==> src/rtl/alu_seq.sv <==
// Sequential ALU: one operation per valid/ready request, with registered result and flags.
// MUL runs as a WIDTH-cycle shift-add loop. All other ops finish in one cycle.
//
// state | meaning
// IDLE  | ready for a request
// MUL   | shift-add iterations in progress
// DONE  | result/flags just updated, valid_o high
module alu_seq #(
    parameter int WIDTH = 8
) (
    input  logic             clk_i,
    input  logic             rst_ni,
    input  logic             valid_i,
    output logic             ready_o,
    input  logic [2:0]       op_i,
    input  logic [WIDTH-1:0] x_i,
    input  logic [WIDTH-1:0] y_i,
    output logic [WIDTH-1:0] r_o,
    output logic             fz_o,
    output logic             fc_o,
    output logic             fn_o,
    output logic             fv_o,
    output logic             valid_o
);
    localparam int CW = $clog2(WIDTH + 1);

    localparam logic [2:0] OP_ADD = 3'b000;
    localparam logic [2:0] OP_SUB = 3'b001;
    localparam logic [2:0] OP_AND = 3'b010;
    localparam logic [2:0] OP_OR  = 3'b011;
    localparam logic [2:0] OP_XOR = 3'b100;
    localparam logic [2:0] OP_SHR = 3'b101;
    localparam logic [2:0] OP_SHL = 3'b110;
    localparam logic [2:0] OP_MUL = 3'b111;

    typedef enum logic [1:0] {
        S_IDLE = 2'd0,
        S_MUL  = 2'd1,
        S_DONE = 2'd2
    } state_t;

    state_t             state;
    logic [2*WIDTH-1:0] acc;
    logic [2*WIDTH-1:0] mcand;
    logic [WIDTH-1:0]   mplier;
    logic [CW-1:0]      cnt;

    logic [WIDTH:0]     sum_ext;
    logic [WIDTH-1:0]   alu_r;
    logic               alu_c;
    logic               alu_v;
    logic [2*WIDTH-1:0] acc_nxt;

    // Single-cycle ops are evaluated straight from the request inputs and
    // captured at the accept edge, which is the same as latching the operands.
    always_comb begin
        sum_ext = '0;
        alu_r   = '0;
        alu_c   = 1'b0;
        alu_v   = 1'b0;
        case (op_i)
            OP_ADD: begin
                sum_ext = {1'b0, x_i} + {1'b0, y_i};
                alu_r   = sum_ext[WIDTH-1:0];
                alu_c   = sum_ext[WIDTH];
                alu_v   = (x_i[WIDTH-1] == y_i[WIDTH-1]) && (alu_r[WIDTH-1] != x_i[WIDTH-1]);
            end
            OP_SUB: begin
                sum_ext = {1'b0, x_i} - {1'b0, y_i};
                alu_r   = sum_ext[WIDTH-1:0];
                alu_c   = (x_i < y_i);
                alu_v   = (x_i[WIDTH-1] != y_i[WIDTH-1]) && (alu_r[WIDTH-1] != x_i[WIDTH-1]);
            end
            OP_AND: alu_r = x_i & y_i;
            OP_OR:  alu_r = x_i | y_i;
            OP_XOR: alu_r = x_i ^ y_i;
            OP_SHR: begin
                alu_r = x_i >> 1;
                alu_c = x_i[0];
            end
            OP_SHL: begin
                alu_r = x_i << 1;
                alu_c = x_i[WIDTH-1];
            end
            default: begin
                alu_r = '0;
            end
        endcase
    end

    assign acc_nxt = mplier[0] ? (acc + mcand) : acc;

    always_ff @(posedge clk_i or negedge rst_ni) begin
        if (!rst_ni) begin
            state   <= S_IDLE;
            ready_o <= 1'b1;
            valid_o <= 1'b0;
            r_o     <= '0;
            fz_o    <= 1'b0;
            fc_o    <= 1'b0;
            fn_o    <= 1'b0;
            fv_o    <= 1'b0;
            acc     <= '0;
            mcand   <= '0;
            mplier  <= '0;
            cnt     <= '0;
        end else begin
            valid_o <= 1'b0;
            case (state)
                S_IDLE: begin
                    if (valid_i && ready_o) begin
                        ready_o <= 1'b0;
                        if (op_i == OP_MUL) begin
                            acc    <= '0;
                            mcand  <= {{WIDTH{1'b0}}, x_i};
                            mplier <= y_i;
                            cnt    <= CW'(WIDTH);
                            state  <= S_MUL;
                        end else begin
                            r_o     <= alu_r;
                            fz_o    <= (alu_r == '0);
                            fc_o    <= alu_c;
                            fn_o    <= alu_r[WIDTH-1];
                            fv_o    <= alu_v;
                            valid_o <= 1'b1;
                            state   <= S_DONE;
                        end
                    end
                end
                S_MUL: begin
                    acc    <= acc_nxt;
                    mcand  <= mcand << 1;
                    mplier <= mplier >> 1;
                    cnt    <= cnt - CW'(1);
                    // Terminal count: this edge performs the last iteration.
                    if (cnt == CW'(1)) begin
                        r_o     <= acc_nxt[WIDTH-1:0];
                        fz_o    <= (acc_nxt[WIDTH-1:0] == '0);
                        fc_o    <= |acc_nxt[2*WIDTH-1:WIDTH];
                        fn_o    <= acc_nxt[WIDTH-1];
                        fv_o    <= 1'b0;
                        valid_o <= 1'b1;
                        state   <= S_DONE;
                    end
                end
                S_DONE: begin
                    ready_o <= 1'b1;
                    state   <= S_IDLE;
                end
                default: begin
                    ready_o <= 1'b1;
                    state   <= S_IDLE;
                end
            endcase
        end
    end
endmodule

==> config.mk <==
export PLATFORM = ihp-sg13g2
export DESIGN_NAME = alu_seq
export DESIGN_NICKNAME = d
export VERILOG_FILES = /design/src/rtl/alu_seq.sv
export SDC_FILE = /design/constraint.sdc
export NUM_CORES = 1
export LEC_CHECK = 0
export ABC_CLOCK_PERIOD_IN_PS = 2500
export CELL_PAD_IN_SITES_DETAIL_PLACEMENT = 0
export CELL_PAD_IN_SITES_GLOBAL_PLACEMENT = 1
export CORE_MARGIN = 20
export CORE_UTILIZATION = 45
export CTS_BUF_LIST = sg13g2_buf_8 sg13g2_buf_16
export CTS_CLUSTER_DIAMETER = 50
export DETAILED_ROUTE_END_ITERATION = 12
export DONT_BUFFER_PORTS = 1
export PLACE_DENSITY = 0.86
export SYNTH_ARGS = -nofsm -noshare
export SYNTH_HDL_FRONTEND = slang
export SYNTH_SLANG_ARGS = --single-unit
export TNS_END_PERCENT = 100
==> constraint.sdc <==
create_clock -name clk_i -period 2.5 [get_ports clk_i]
set_clock_uncertainty 0.2 [all_clocks]
set_input_delay 0.25 -clock clk_i [delete_from_list [all_inputs] [get_ports clk_i]]
set_output_delay 0.25 -clock clk_i [all_outputs]
set_load 0.03 [all_outputs]
==> ihp-sg13g2_excerpts/config.mk <==
# Some lines of ihp-sg13g2/config.mk
# The design's config.mk overrides what is set with ?=.
export DONT_USE_CELLS += \
sg13g2_lgcp_1 \
sg13g2_sighold \
sg13g2_slgcp_1 \
sg13g2_dfrbp_2
export MIN_ROUTING_LAYER    ?= Metal2
export MAX_ROUTING_LAYER    ?= Metal5
==> ihp-sg13g2_excerpts/tech.lef <==
# Some lines of ihp-sg13g2/lef/sg13g2_tech.lef
LAYER Metal1
  TYPE ROUTING ;
  DIRECTION HORIZONTAL ;
  PITCH 0.42 ;
  WIDTH 0.16 ;
END Metal1
LAYER Metal2
  TYPE ROUTING ;
  DIRECTION VERTICAL ;
  PITCH 0.48 ;
  WIDTH 0.20 ;
END Metal2
LAYER Metal3
  TYPE ROUTING ;
  DIRECTION HORIZONTAL ;
  PITCH 0.42 ;
  WIDTH 0.20 ;
END Metal3
LAYER Metal4
  TYPE ROUTING ;
  DIRECTION VERTICAL ;
  PITCH 0.48 ;
  WIDTH 0.20 ;
END Metal4
LAYER Metal5
  TYPE ROUTING ;
  DIRECTION HORIZONTAL ;
  PITCH 0.42 ;
  WIDTH 0.20 ;
END Metal5
# Some lines of ihp-sg13g2/lef/sg13g2_stdcell.lef
SITE CoreSite
  CLASS CORE ;
  SIZE 0.48 BY 3.78 ;
END CoreSite
==> ihp-sg13g2_excerpts/setRC.tcl <==
# Some lines of ihp-sg13g2/setRC.tcl
# Resistance in kohm and capacitance in pF, per um of wire. Final timing uses extracted values instead.
set_layer_rc -layer Metal2 -resistance 2.53519E-03 -capacitance 1.69121E-04
set_layer_rc -layer Metal3 -resistance 1.54329E-03 -capacitance 1.82832E-04
set_layer_rc -layer Metal4 -resistance 6.31424E-04 -capacitance 1.66454E-04
set_layer_rc -layer Metal5 -resistance 6.84051E-04 -capacitance 8.57431E-05
set_wire_rc -signal -resistance 2.07259E-03 -capacitance 1.73072E-04
set_wire_rc -clock -resistance 2.48603E-03 -capacitance 1.44812E-04
==> ihp-sg13g2_excerpts/cells.lib <==
/* An excerpt, not the whole library; the values are those that the flow read. Cells: for some kinds
   of gate, the type with the most instances after synthesis (run 1). It also covers part of the
   worst setup path after synthesis (run 1). Delay tables are given for some arcs of that path, cut
   to the rows and columns near its slews and loads. Of an arc's conditions, only those that set its
   delay on the path are kept. The other tables are samples, cut to their first index points. Other
   cells, attributes and tables are omitted. */
/* ihp-sg13g2/lib/sg13g2_stdcell_typ_1p20V_25C.lib */
library (sg13g2_stdcell_typ_1p20V_25C) {
  delay_model : table_lookup;
  capacitive_load_unit (1,pf);
  leakage_power_unit : "1pW";
  time_unit : "1ns";
  voltage_unit : "1V";
  nom_temperature : 25;
  nom_voltage : 1.2;
  operating_conditions (sg13g2_stdcell_typ_1p20V_25C) {
    process : 1;
    temperature : 25;
    voltage : 1.2;
  }
  power_lut_template (POWER_7x7ds1) {
    variable_1 : input_transition_time;
    variable_2 : total_output_net_capacitance;
  }
  lu_table_template (TIMING_DELAY_7x7ds1) {
    variable_1 : input_net_transition;
    variable_2 : total_output_net_capacitance;
  }
  cell (sg13g2_a21oi_2) {
    area : 14.5152;
    pin (Y) {
      direction : "output";
      function : "!((A1*A2)+B1)";
      max_capacitance : 0.6;
      timing () {
        related_pin : "A2";
        timing_sense : negative_unate;
        timing_type : combinational;
        cell_fall (TIMING_DELAY_7x7ds1) {
          index_1 ("0.0186, 0.0966, 0.174");
          index_2 ("0.001, 0.0468, 0.078");
          values ( \
            "0.0407251, 0.137925, 0.202065", \
            "0.0687005, 0.175312, 0.239961", \
            "0.0866366, 0.20758, 0.274904" \
          );
        }
      }
    }
    pin (A1) {
      direction : "input";
      capacitance : 0.00581304;
    }
    pin (A2) {
      direction : "input";
      capacitance : 0.00608028;
    }
    pin (B1) {
      direction : "input";
      capacitance : 0.00564011;
    }
  }
  cell (sg13g2_buf_16) {
    area : 45.36;
    pin (X) {
      direction : "output";
      function : "A";
      max_capacitance : 4.8;
      timing () {
        related_pin : "A";
        timing_sense : positive_unate;
        timing_type : combinational;
        cell_fall (TIMING_DELAY_7x7ds1) {
          index_1 ("0.0186, 0.0966");
          index_2 ("0.001, 0.3744");
          values ( \
            "0.0631229, 0.12956", \
            "0.100157, 0.167888" \
          );
        }
      }
    }
    pin (A) {
      direction : "input";
      capacitance : 0.0170499;
    }
  }
  cell (sg13g2_nand2_1) {
    area : 7.2576;
    cell_leakage_power : 81.2456;
    pin (Y) {
      direction : "output";
      function : "!(A*B)";
      max_capacitance : 0.3;
      internal_power () {
        related_pin : "B";
        rise_power (POWER_7x7ds1) {
          index_1 ("0.0186, 0.0966");
          index_2 ("0.001, 0.0234");
          values ( \
            "0.00191815, 0.00206323", \
            "0.00176814, 0.00192937" \
          );
        }
      }
    }
    pin (A) {
      direction : "input";
      capacitance : 0.00288593;
    }
    pin (B) {
      direction : "input";
      capacitance : 0.00297812;
    }
  }
  cell (sg13g2_nand3_1) {
    area : 9.072;
    pin (Y) {
      direction : "output";
      function : "!(A*B*C)";
      max_capacitance : 0.3;
      timing () {
        related_pin : "B";
        timing_sense : negative_unate;
        timing_type : combinational;
        cell_rise (TIMING_DELAY_7x7ds1) {
          index_1 ("0.0186, 0.0966");
          index_2 ("0.001, 0.0234");
          values ( \
            "0.0295372, 0.0930953", \
            "0.057047, 0.136423" \
          );
        }
      }
    }
    pin (A) {
      direction : "input";
      capacitance : 0.00287977;
    }
    pin (B) {
      direction : "input";
      capacitance : 0.00300949;
    }
    pin (C) {
      direction : "input";
      capacitance : 0.00297917;
    }
  }
  cell (sg13g2_nor2_1) {
    area : 7.2576;
    cell_leakage_power : 82.9235;
    pin (Y) {
      direction : "output";
      function : "!(A+B)";
      max_capacitance : 0.3;
    }
    pin (A) {
      direction : "input";
      capacitance : 0.00304068;
    }
    pin (B) {
      direction : "input";
      capacitance : 0.00291906;
    }
  }
  cell (sg13g2_nor4_2) {
    area : 21.7728;
    pin (Y) {
      direction : "output";
      function : "!(A+B+C+D)";
      max_capacitance : 0.6;
      timing () {
        related_pin : "B";
        timing_sense : negative_unate;
        timing_type : combinational;
        cell_fall (TIMING_DELAY_7x7ds1) {
          index_1 ("0.174, 0.3294, 0.6408");
          index_2 ("0.001, 0.0468");
          values ( \
            "0.0791979, 0.167678", \
            "0.105038, 0.224296", \
            "0.139301, 0.306882" \
          );
        }
      }
    }
    pin (A) {
      direction : "input";
      capacitance : 0.00575888;
    }
    pin (B) {
      direction : "input";
      capacitance : 0.00571716;
    }
    pin (C) {
      direction : "input";
      capacitance : 0.00567206;
    }
    pin (D) {
      direction : "input";
      capacitance : 0.00553397;
    }
  }
  cell (sg13g2_o21ai_1) {
    area : 9.072;
    cell_leakage_power : 126.64;
    pin (Y) {
      direction : "output";
      function : "!((A1+A2)*B1)";
      max_capacitance : 0.3;
      timing () {
        related_pin : "A2";
        timing_sense : negative_unate;
        timing_type : combinational;
        cell_fall (TIMING_DELAY_7x7ds1) {
          index_1 ("0.0966, 0.174, 0.3294");
          index_2 ("0.001, 0.0234");
          values ( \
            "0.0625656, 0.168741", \
            "0.0752713, 0.197652", \
            "0.0903018, 0.244209" \
          );
        }
      }
      internal_power () {
        related_pin : "B1";
        rise_power (POWER_7x7ds1) {
          index_1 ("0.0186, 0.0966, 0.174");
          index_2 ("0.001, 0.0234");
          values ( \
            "0.00172614, 0.00224959", \
            "0.00156982, 0.00200902", \
            "0.00172095, 0.00186158" \
          );
        }
      }
    }
    pin (A1) {
      direction : "input";
      capacitance : 0.00337155;
    }
    pin (A2) {
      direction : "input";
      capacitance : 0.0033406;
    }
    pin (B1) {
      direction : "input";
      capacitance : 0.00320963;
    }
  }
  cell (sg13g2_xor2_1) {
    area : 14.5152;
    pin (X) {
      direction : "output";
      function : "(A^B)";
      max_capacitance : 0.3;
      timing () {
        related_pin : "B";
        timing_sense : positive_unate;
        timing_type : combinational;
        when : "!A";
        cell_fall (TIMING_DELAY_7x7ds1) {
          index_1 ("0.0186, 0.0966");
          index_2 ("0.001, 0.0234");
          values ( \
            "0.0809645, 0.141876", \
            "0.112178, 0.174534" \
          );
        }
      }
    }
    pin (A) {
      direction : "input";
      capacitance : 0.00574527;
    }
    pin (B) {
      direction : "input";
      capacitance : 0.00513561;
    }
  }
}
# --- Cells and area after synthesis (run 1), for the excerpt's cell types ---
synth_cells_by_type:
  columns: ["cell", "count", "total_area_um2"]
  rows:
  - ["o21ai_1", 85, 771.1]
  - ["nand2_1", 65, 471.7]
  - ["nor2_1", 62, 450.0]
  - ["xor2_1", 17, 246.8]
  - ["nand3_1", 14, 127.0]
  - ["nor4_2", 2, 43.5]
  - ["buf_16", 1, 45.4]
  - ["a21oi_2", 1, 14.5]
  - ["other types (28)", 424, 6545.3]
  - ["all cells", 671, 8715.3]

# --- Cell delays on the worst setup path before layout (run 1) ---
# OpenSTA, ideal clock, no wires.
synth_launch:
  path_kind: "register -> register"
  launch_clock_arrival_ns: 0.0000
synth_arcs:
  columns: ["cell", "arc", "edges", "input_transition_ns", "fanout", "load_cap_pF", "cell_delay_ns"]
  rows:
  - ["dfrbpq_1", "CLK -> Q", "rise -> fall", 0.0000, 1, 0.0168, 0.1839]
  - ["buf_16", "A -> X", "fall -> fall", 0.0597, 9, 0.0265, 0.0872]
  - ["nand3_1", "B -> Y", "fall -> rise", 0.0224, 2, 0.0097, 0.0558]
  - ["a21oi_2", "A2 -> Y", "rise -> fall", 0.0658, 4, 0.0140, 0.0868]
  - ["a221oi_1", "B1 -> Y", "fall -> rise", 0.0635, 4, 0.0152, 0.2392]
  - ["nor4_2", "B -> Y", "rise -> fall", 0.2565, 3, 0.0086, 0.1104]
  - ["or4_1", "A -> X", "fall -> fall", 0.0735, 1, 0.0036, 0.2146]
  - ["buf_4", "A -> X", "fall -> fall", 0.0439, 5, 0.0141, 0.0837]
  - ["a221oi_1", "B1 -> Y", "fall -> rise", 0.0268, 2, 0.0086, 0.1668]
  - ["o21ai_1", "A2 -> Y", "rise -> fall", 0.1765, 1, 0.0030, 0.0867]
  - ["a21oi_1", "A1 -> Y", "fall -> rise", 0.0486, 1, 0.0051, 0.0814]
  - ["mux2_1", "S -> X", "rise -> fall", 0.0697, 1, 0.0050, 0.1724]
  - ["xor2_1", "B -> X", "fall -> fall", 0.0416, 2, 0.0061, 0.1041]
  - ["a221oi_1", "B1 -> Y", "fall -> rise", 0.0594, 1, 0.0014, 0.1131]
synth_path_end:
  arrival_time_ns: 1.7862
  t_required_ns: 2.1620
  setup_slack_ns: 0.3757

==> results of run 1 <==
-- final cells by class --
cell class,instances,area (um2)
Fill cell,1107,9430
Sequential cell,59,2890
Multi-Input combinational cell,503,4990
Clock inverter,5,27.2
Clock buffer,17,749
Inverter,48,265
Timing Repair Buffer,57,523
-- synthesized netlist by cell type (14+ instances only) --
cell type	number	area (um2)
nor3_1	16	145
nand2_1	65	472
a221oi_1	20	290
xnor2_1	27	392
a21oi_1	49	445
a21o_1	22	279
o21ai_1	85	771
buf_1	50	363
nor2_1	62	450
nand2b_1	19	172
nand3_1	14	127
a22oi_1	28	304
and2_1	20	181
dfrbpq_1	59	2890
inv_1	46	250
xor2_1	17	247
-- kinds of logic after synthesis --
logic type	after synthesis	share of synthesized area
XOR/XNOR	44	0.0733
flip-flops	59	0.332
multiplexers	5	0.0106
AO/OA/AOI/OAI	205	0.241
buffers and inverters	109	0.0958
AND/OR/NAND/NOR	249	0.247
-- worst min-delay path by stage --
stage                      endpoint  slack [ps]  cells past startpoint
after global placement    mplier[5]          70                      2
after global routing       mcand[6]          20                      4
after detailed placement  mplier[5]          80                      2
final                     mplier[2]           2                      4
after CTS                 mplier[1]       0.007                      4
after floorplan           mplier[5]          60                      2
-- state kept, by name, indices dropped and copies added, names as in the netlist, 2 cells and up --
| register | count |
|---|---|
| acc | 16 |
| cnt | 4 |
| mcand | 16 |
| mplier | 8 |
| r_o | 8 |
| state | 2 |
-- power groups by stage --
| stage | Clock, mW | Sequential [mW] | Combinational (mW) |
|---|---|---|---|
| after floorplan | 0 | 2.03 | 1.44 |
| final | 1.32 | 2.21 | 1.61 |
| after CTS | 1.34 | 2.22 | 1.58 |
| after global placement | 0 | 2.20 | 1.51 |
| after detailed placement | 0 | 2.22 | 1.55 |
| after global routing | 1.38 | 2.25 | 1.80 |
-- metal layers --
metal   global-route usage  wire, um
Metal2               0.202      9760
Metal3               0.122      8060
Metal4                   0       756
Metal5                   0        32
-- critical path: cells and delay by family, from the launching register on --
family	cells	cell delay, ps
mux	1	180
xor+xnor	1	120
flops	1	220
compound gates	6	950
simple gates	3	510
-- timing repair --
action	CTS	global route
endpoints found under the setup margin	0	1
hold buffers	12	0
setup buffers	0	2
endpoints found under the hold margin	71	0
==> metrics.md, run 1 <==
| Metric | Value |
|---|---|
| Post-DP HPWL | `13.4 mm` |
| Max VDD drop | `0.00565 V` |
| First-pass GRT wire length | `just under 30 mm` |
| Most common cell after layout, fill and taps aside | `o21ai_1` |
| Sink Count | `59` |
| Placed Cells | `between 600 and 700` |
| Max stage delay on crit path | `just under 300 ps` |
| Fin crit period | `between 2000 and 2500 ps` |
| Row count | `36` |
| Failing checks | `max-fanout violations` |
| Most frequent CP cell | `a221oi_1` |
| Non-filler cells, final | `approximately 690` |
| Crit start category | `flip-flop` |
| RD Place Congestion | `0.498` |
| Drt first-iter violations | `298` |
| Clk buf depth | `2` |
| Worst hold path class | `input port to flip-flop` |
| Yosys cell types | `36` |
| CTS clk-pin slew, worst paths | `roughly 30 ps` |
| Hold slack | `approximately 2.3 ps` |
| Seq pwr share | `0.430` |
| Post_cts resized | `0` |
| Pre-CTS setup slack | `219 ps` |
| GRT Total Usage | `0.0787` |
| Overflow after GRT | `0` |
| Nets | `roughly 700` |
| CTS tree | `built` |
| Commonest non-fill, non-tap cells in the layout | `85 x o21ai_1, 65 x nand2_1, 62 x nor2_1` |
| Die Wd | `~180 um` |
| Max-fanout violation count | `1` |
| Synthesized area | `slightly below 9000 um2` |
| Top_reg_cell synth | `dfrbpq_1` |
| Pwr Density | `approximately 540 nW/um2` |
| Die area | `32100 um2` |
| Sw Share | `0.331` |
| Final Total Pwr | `5.14 mW` |
| Root Driver | `buf_8` |
| Detailed Routing Iterations Pass 1 | `5` |
| Post-DR wirelength/cell | `27.0 um` |
| Num CTS Buffers | `17` |
| Largest net degree at the start of global routing | `60` |
| Initial antenna violation count | `0` |
| H-tree level count | `4` |
| CP endpoint kind | `flip-flop` |
| Post-Syn Instances | `671` |
| Status | `complete, but fails checks` |
| CP required | `2460 ps` |
| Leakage | `644 nW` |
| Worst-path maximum fanout | `6` |
| Clk network pwr share | `0.258` |
| Routed wire length | `18.6 mm` |
| Vias per inst | `6.87` |
| Critical path arrival | `roughly 2300 ps` |
| Logic pwr share | `0.313` |
| Setup crit end | `fc_o` |
| Register area share after synthesis | `0.332` |
| CP cell instances | `nand3_1 -> a21oi_2 -> a221oi_1 -> nor4_2 -> or4_1 -> a221oi_1 -> o21ai_1 -> a21oi_1 -> mux2_1 -> xor2_1 -> a221oi_1` |
| Layout Area Growth over Synthesis | `8.37%` |
| IO Pins | `36` |
| CP max stage cell | `a221oi_1` |
| Syn_area_per_cell | `13.0 um2` |
| Pins Over Slew Limit | `0` |
| Final setup viols | `0` |
| Fin util | `0.500` |
| Max-Cap Viols | `0` |
| Critical Path Start | `acc[0]` |
| Crit share post-route | `0.928` |
| Post-synthesis register bit count | `59` |
| Worst Reg2Reg Path Length in Cells | `11` |
| Port Buffer Count | `0` |
| Core footprint | `~19000 um2` |
| Final ANT Viol Nets | `0` |
| Number of global-route vias before repair | `between 4000 and 5000` |
| Setup WS post-layout | `181 ps` |
| R2R Path Start | `acc[0]` |
| Remaining DRCs | `0` |
| Hold path start | `y_i[2]` |
| Share of layout cells above drive strength 1 | `0.0377` |
| Internal Pwr Total | `~3.4 mW` |
| Setup TNS | `0 ps` |
| Die Span Y | `~180 um` |
| Dpl cell area | `8390 um2` |
| Reg-to-reg slack, setup | `approximately 180 ps` |
| Final Cell Area | `between 9000 and 10000 um2` |
| Final Hold Fails | `0` |
| # Taps | `0` |
| Slew margin rel. | `0.814` |
| FF-to-FF End | `fc_o` |
| Via Count | `4736` |
| Initial Util | `0.462` |
| YS warnings | `1` |
| Critical path class | `flip-flop to flip-flop` |
| Worst skew pair latency | `290 ps` |
| Antenna cells | `0` |
| Actual slew at the worst max-slew pin | `465 ps` |
| Switching Power | `~1.7 mW` |
| Highest clock rate | `about 0.43 GHz` |
| Post-Syn Nets | `693` |
| RSZ-0062 raised after global routing | `false` |
(Power assumes the default switching activity.)
==> inputs of run 2 (changes only) <==
Settings changed: ABC_AREA from default to 1, PLACE_DENSITY 0.86 to 0.88.
==> run 2 against run 1 <==
  * The flow still finishes with violations (max-fanout violations)
  * Sequential cell count unchanged
  * Via count shrank 10%
  * Worst hold slack gained 11 ps
  * Worst setup slack worse by 47 ps
  * Register-to-register slack improved by 90 ps
  * Final cell count shrank 0.58%
  * Wire length fell by 14%
  * Highest routed layer is now Metal4
==> metrics.md, run 2 <==
| Metric | Value |
|---|---|
| H-tree level count | `4` |
| Routed wire length | `16.1 mm` |
| Syn_area_per_cell | `12.2 um2` |
| CP required | `2470 ps` |
| Top cell type's share of synthesized area | `0.380` |
| Sink Count | `59` |
| Antenna cells | `0` |
| Pre-CTS setup slack | `196 ps` |
| Most common cell after layout, fill and taps aside | `nand2_1` |
| Number of global-route vias before repair | `4051` |
| Critical path class | `input port to flip-flop` |
| Share of layout cells above drive strength 1 | `0.0788` |
| Final Total Pwr | `4.97 mW` |
| Max-Cap Viols | `0` |
| Worst skew pair latency | `290 ps` |
| FF-to-FF End | `fc_o` |
| Final ANT Viol Nets | `0` |
| Pwr Density | `564 nW/um2` |
| Critical path arrival | `2340 ps` |
| Detailed Routing Iterations Pass 1 | `4` |
| RD Place Congestion | `0.518` |
| Root Driver | `buf_8` |
| Non-filler cells, final | `685` |
| Row count | `33` |
| Max stage delay on crit path | `380 ps` |
| Nets | `slightly above 700` |
| Synth area leader | `dfrbpq_1` |
| Metal2 wire length | `8.27 mm` |
| GRT Total Usage | `0.0761` |
| Layout Area Growth over Synthesis | `16.0%` |
| Routed wl Metal4 | `735 um` |
| Max-fanout violation count | `1` |
| Drt first-iter violations | `290` |
| Synthesized area | `between 7000 and 8000 um2` |
| Status | `complete, but fails checks` |
| Post-DP HPWL | `11.8 mm` |
| Die Span Y | `170 um` |
| Leakage | `approximately 500 nW` |
| Setup WS post-layout | `134 ps` |
| Top cells by area, synth | `dfrbpq_1 38%, nand2_1 13%, o21ai_1 9.7%` |
| Fin util | `0.545` |
| Die area | `28900 um2` |
| Final setup viols | `0` |
| Overflow after GRT | `0` |
| Post-Syn Nets | `between 600 and 700` |
| First-pass GRT wire length | `25.2 mm` |
| Yosys cell types | `31` |
| Top flop regs | `acc: 16 flops, mcand: 16 flops` |
| Largest delay share family, worst path | `simple AND/OR/NAND/NOR gates` |
| Largest net degree at the start of global routing | `60` |
| CP Buf/Inv Count | `2` |
| Clk buf depth | `2` |
| Commonest non-fill, non-tap cells in the layout | `131 x nand2_1, 92 x inv_1, 81 x o21ai_1` |
| Placed Cells | `629` |
| Die Wd | `between 150 and 200 um` |
| Post-Syn Instances | `624` |
| Fill cells | `about 940` |
| Initial antenna violation count | `0` |
| Worst-path maximum fanout | `4` |
| Failing checks | `max-fanout violations` |
| Final Hold Fails | `0` |
| Port Buffer Count | `0` |
| IO Pins | `36` |
| Reg-to-reg slack, setup | `270 ps` |
| CP cell instances | `dlygate4sd3_1 -> inv_2 -> nand2b_2 -> nand2_2 -> nand2b_2 -> o21ai_1 -> nand2_2 -> o21ai_1 -> nand2_2 -> o21ai_1 -> nand2_2 -> o21ai_1 -> nand2b_2 -> o21ai_1 -> nand2_2 -> o21ai_1 -> a21oi_2 -> nand2b_1 -> nand4_1 -> nand2_1 -> nor2b_2 -> a21oi_2` |
| Vias per inst | `roughly 6.2` |
| DR WL Metal3 | `7.07 mm` |
| Register area share after synthesis | `0.380` |
| CP endpoint kind | `flip-flop` |
| Slew margin rel. | `0.788` |
| Critical Path Start | `x_i[1]` |
| Highest clock rate | `0.423 GHz` |
| Num CTS Buffers | `17` |
| CTS clk-pin slew, worst paths | `about 30 ps` |
| Setup crit end | `fc_o` |
| Path length in cells of the critical path | `22` |
| Hold path start | `x_i[3]` |
| Worst Reg2Reg Path Length in Cells | `21` |
| Via Count | `~4300` |
| Pins Over Slew Limit | `0` |
| Core footprint | `16200 um2` |
| Most frequent CP cell | `o21ai_1` |
| Crit share post-route | `0.946` |
| Crit start category | `input port` |
| Post-synthesis register bit count | `59` |
| R2R Path Start | `mcand[0]` |
| Remaining DRCs | `0` |
| Most frequent cells after synthesis | `131 x nand2_1, 87 x inv_1, 81 x o21ai_1, 59 x dfrbpq_1, 59 x nor2_1` |
| Top-count cell post-synth | `nand2_1` |
| Initial Util | `0.470` |
| CTS tree | `built` |
| Actual slew at the worst max-slew pin | `between 500 and 600 ps` |
| CP max stage cell | `dlygate4sd3_1` |
| Max VDD drop | `0.0125 V` |
| Worst hold path class | `input port to flip-flop` |
| YS warnings | `1` |
| Post-DR wirelength/cell | `23.5 um` |
| Top_reg_cell synth | `dfrbpq_1` |
| Fin crit period | `2370 ps` |
| # Taps | `0` |
run 2: worst min-delay path by stage:
stage	end	cells after the start
4_1_cts	mcand[3]	4
3_5_place_dp	mplier[2]	2
2_1_floorplan	mplier[3]	2
5_1_grt	mcand[3]	4
3_3_place_gp	mplier[5]	2
6_report	mcand[3]	4
run 2: cell type report:
class | instances | area, um2 | share of cell area
clock inverters | 5 | 27.2 | 0.00309
repair buffers | 60 | 581 | 0.0659
flip-flops and latches | 59 | 2890 | 0.328
multi-input cells | 455 | 4080 | 0.463
inverters | 89 | 488 | 0.0554
clock buffers | 17 | 749 | 0.0850
run 2: repair_timing:
action | CTS | global route
endpoints found under the setup margin | 0 | 1
hold buffers | 16 | 0
resized for setup | 0 | 2
endpoints found under the hold margin | 74 | 0
setup buffers | 0 | 7
run 2: power by group:
part           total, mW  switching (mW)  internal, mW
registers           2.10           0.257          1.84
logic               1.55            1.00         0.544
clock network       1.33           0.365         0.961
total               4.97            1.62          3.34
run 2: kinds of logic after synthesis:
| logic type | synth area share |
|---|---|
| flops | 0.380 |
| buf+inv | 0.0848 |
| compound gates | 0.180 |
| xor+xnor | 0.0210 |
| mux | 0.00716 |
| simple gates | 0.327 |
run 2: metrics by stage:
stage          instance area (um2)  hold slack [ps]  TNS (ps)
2_1_floorplan                 7600             67.6         0
3_3_place_gp                  7630             79.7         0
3_5_place_dp                  7630             86.5         0
4_1_cts                       8670             1.45         0
5_1_grt                       8810             20.0     -7.11
6_report                      8810             13.7         0
run 2: layer usage:
layer | up-vias | global-route usage | share of wire
Metal5 | - | 0 | 0
Metal4 | 0 | 0.00144 | 0.046
Metal3 | 127 | 0.118 | 0.44
Metal2 | 1945 | 0.195 | 0.51
Metal1 | 2182 | - | -
run 2: worst reg2reg max path, stage delays in order, from the launching register on:
cell and delay, ps:
dfrbpq_1 210, nand2_2 80, o21ai_1 160, nand2_1 110
nand2_2 70, nand2_2 50, nand2_2 50, nand2_2 60
nand2b_2 40, nand3_1 110, nand2_2 60, nand3_1 110
nand3_1 70, o21ai_1 70, nor2_1 70, nor2b_1 110
nand2_1 50, nor2_1 80, nand3_1 120, nand2_1 60
nor2b_2 120, a21oi_2 60
==> inputs of run 3 (changes only) <==
Settings changed: BUFFER_PORTS_ARGS from default to -buffer_cell sg13g2_buf_4, DONT_BUFFER_PORTS 1 to default, PLACE_DENSITY 0.88 to 0.91.
==> run 3 against run 2 <==
  * The flow still finishes with violations (max-fanout violations)
  * Register-to-register slack improved by 30 ps
  * First-iteration DRC count decreased by 31%
  * Critical path depth down 1
  * Combinational power up 12%
  * Die area unchanged
  * Wire length shrank 2.0%
  * Clock power barely moved
  * Sequential power down 4%
  * Via count is 0.38% higher
  * Global-route usage is essentially flat
  * Power grew 1.9%
  * Largest cell class unchanged
  * Largest power group unchanged
==> metrics.md, run 3 (same netlist as run 2, synthesis figures left out) <==
| Metric | Value |
|---|---|
| Status | `complete, but fails checks` |
| Failing checks | `max-fanout violations` |
| RD Place Congestion | `~0.53` |
| CP required | `~2500 ps` |
| CTS tree | `built` |
| Sink Count | `between 50 and 60` |
| CP cell instances | `dlygate4sd3_1 -> buf_4 -> nor2_1 -> nand2b_2 -> o21ai_1 -> nand2_2 -> o21ai_1 -> nand2_2 -> o21ai_1 -> nand2_2 -> o21ai_1 -> nand2b_2 -> o21ai_1 -> nand2_2 -> o21ai_1 -> buf_1 -> xnor2_1 -> o21ai_1 -> nand2b_1 -> a21oi_2 -> a21o_1` |
| Num CTS Buffers | `17` |
| # Taps | `0` |
| First-pass GRT wire length | `between 20 and 30 mm` |
| Dpl cell area | `8200 um2` |
| Hold path start | `x_i[2]` |
| Slew margin rel. | `0.787` |
| Die Span Y | `between 150 and 200 um` |
| Metal2 wire length | `between 8 and 9 mm` |
| Max-Cap Viols | `0` |
| CP endpoint kind | `flip-flop` |
| Switching Power | `1.64 mW` |
| Core footprint | `16200 um2` |
| DR WL Metal3 | `6.57 mm` |
| CP max stage cell | `dlygate4sd3_1` |
| Hold-critical path endpoint | `mcand[2]` |
| Sequential Area | `2890 um2` |
| Most frequent CP cell | `o21ai_1` |
| Max VDD drop | `0.00641 V` |
| Critical path arrival | `2320 ps` |
| Layout Area Growth over Synthesis | `19.3%` |
| Worst skew pair latency | `~290 ps` |
| Critical path class | `input port to flip-flop` |
| Post-DR wirelength/cell | `22.5 um` |
| Antenna cells | `0` |
| GRT Total Usage | `0.0766` |
| Fill cells | `944` |
| Internal Pwr Total | `3.43 mW` |
| Pins Over Slew Limit | `0` |
| Sw Share | `0.323` |
| Final Hold Fails | `0` |
| RSZ-0062 raised after global routing | `false` |
| Detailed Routing Iterations Pass 1 | `5` |
| Multi-input gate area | `approximately 4000 um2` |
| Share of layout cells above drive strength 1 | `0.124` |
| Most common cell after layout, fill and taps aside | `nand2_1` |
| Largest net degree at the start of global routing | `17` |
| Setup TNS | `0 ps` |
| Final setup viols | `0` |
| Actual slew at the worst max-slew pin | `533 ps` |
| Number of global-route vias before repair | `roughly 4200` |
| Hold depth | `3` |
| Top flop regs | `acc: 16 flops, mcand: 16 flops` |
| Worst hold path class | `input port to flip-flop` |
| Leakage | `494 nW` |
| Root Driver | `buf_8` |
| CTS clk-pin slew, worst paths | `30 ps` |
| Reg-to-reg slack, setup | `~300 ps` |
| Max-fanout violation count | `1` |
| Nets | `719` |
| Post-DP HPWL | `12.3 mm` |
| Initial Util | `0.470` |
| Clk buf depth | `2` |
| Via Count | `about 4300` |
| Die Wd | `170 um` |
| Die area | `approximately 29000 um2` |
| Final Cell Area | `9060 um2` |
| FF-to-FF End | `fc_o` |
| Highest clock rate | `roughly 0.43 GHz` |
| Pwr Density | `559 nW/um2` |
| Clk network pwr share | `0.261` |
| Row count | `33` |
| Setup WS post-layout | `156 ps` |
| Pre-CTS setup slack | `158 ps` |
| Crit start category | `input port` |
| Commonest non-fill, non-tap cells in the layout | `131 x nand2_1, 92 x inv_1, 81 x o21ai_1` |
| Post_cts resized | `0` |
| Drt first-iter violations | `201` |
| Fin crit period | `2340 ps` |
| Routed wl Metal4 | `698 um` |
| Vias per inst | `just over 6` |
| Port Buffer Count | `35` |
| Worst-path maximum fanout | `6` |
| Logic pwr share | `0.341` |
| Max stage delay on crit path | `350 ps` |
| Crit share post-route | `0.938` |
| Remaining DRCs | `0` |
| H-tree level count | `4` |
| Routed wire length | `around 16 mm` |
| IO Pins | `36` |
| Overflow after GRT | `0` |
| Critical Path Start | `x_i[0]` |
| Initial antenna violation count | `0` |
| Worst Reg2Reg Path Length in Cells | `21` |
| Seq pwr share | `0.398` |
| Final ANT Viol Nets | `0` |
| R2R Path Start | `mcand[0]` |
[run 3: worst max-delay path by stage]
| stage | end | cells after the start |
|---|---|---|
| after floorplan | fz_o | 19 |
| after global placement | fc_o | 21 |
| after detailed placement | fc_o | 19 |
| after CTS | fc_o | 21 |
| after global routing | fc_o | 21 |
| final | fz_o | 21 |
[run 3: routing by layer]
layer,track usage,vias to the layer above,part of all wire
Metal5,0,-,0.000063
Metal4,0.000957,2,0.044
Metal3,0.114,120,0.42
Metal2,0.202,1932,0.54
Metal1,-,2216,-
[run 3: critical path: cells and delay by family]
family | cells | cell delay, ps
AND/OR/NAND/NOR | 8 | 660
buffers and inverters | 3 | 580
XOR/XNOR | 1 | 60
AO/OA/AOI/OAI | 9 | 780
[run 3: per-stage QoR]
stage | total power [mW] | hold WS [ps] | instances | utilization
after floorplan | 3.20 | 67.6 | 624 | -
after global placement | 3.69 | 79.2 | 672 | 0.507
after detailed placement | 3.73 | 81.3 | 672 | 0.507
after CTS | 5.08 | 1.33 | 699 | 0.560
after global routing | 5.36 | 8.57 | 700 | 0.561
final | 5.06 | 13.8 | 700 | 0.561
[run 3: power groups by stage]
stage | Clock (mW) | Sequential, mW | Combinational, mW
global placement | 0 | 2.01 | 1.68
detailed placement | 0 | 2.02 | 1.71
floorplan | 0 | 2.04 | 1.16
finish | 1.32 | 2.01 | 1.73
CTS | 1.34 | 2.01 | 1.73
global route | 1.37 | 2.04 | 1.94
[run 3: layout make-up]
type,instances,area share
Inverter,89,0.0539
Sequential cell,59,0.319
Clock buffer,17,0.0827
Timing Repair Buffer,75,0.0931
Clock inverter,5,0.00300
Multi-Input combinational cell,455,0.448
[run 3: timing repair]
action / 4_1_cts / 5_1_grt
setup buffers: 0 / 1
endpoints found under the setup margin: 0 / 1
hold buffers: 5 / 0
hold endpoints to repair: 6 / 0
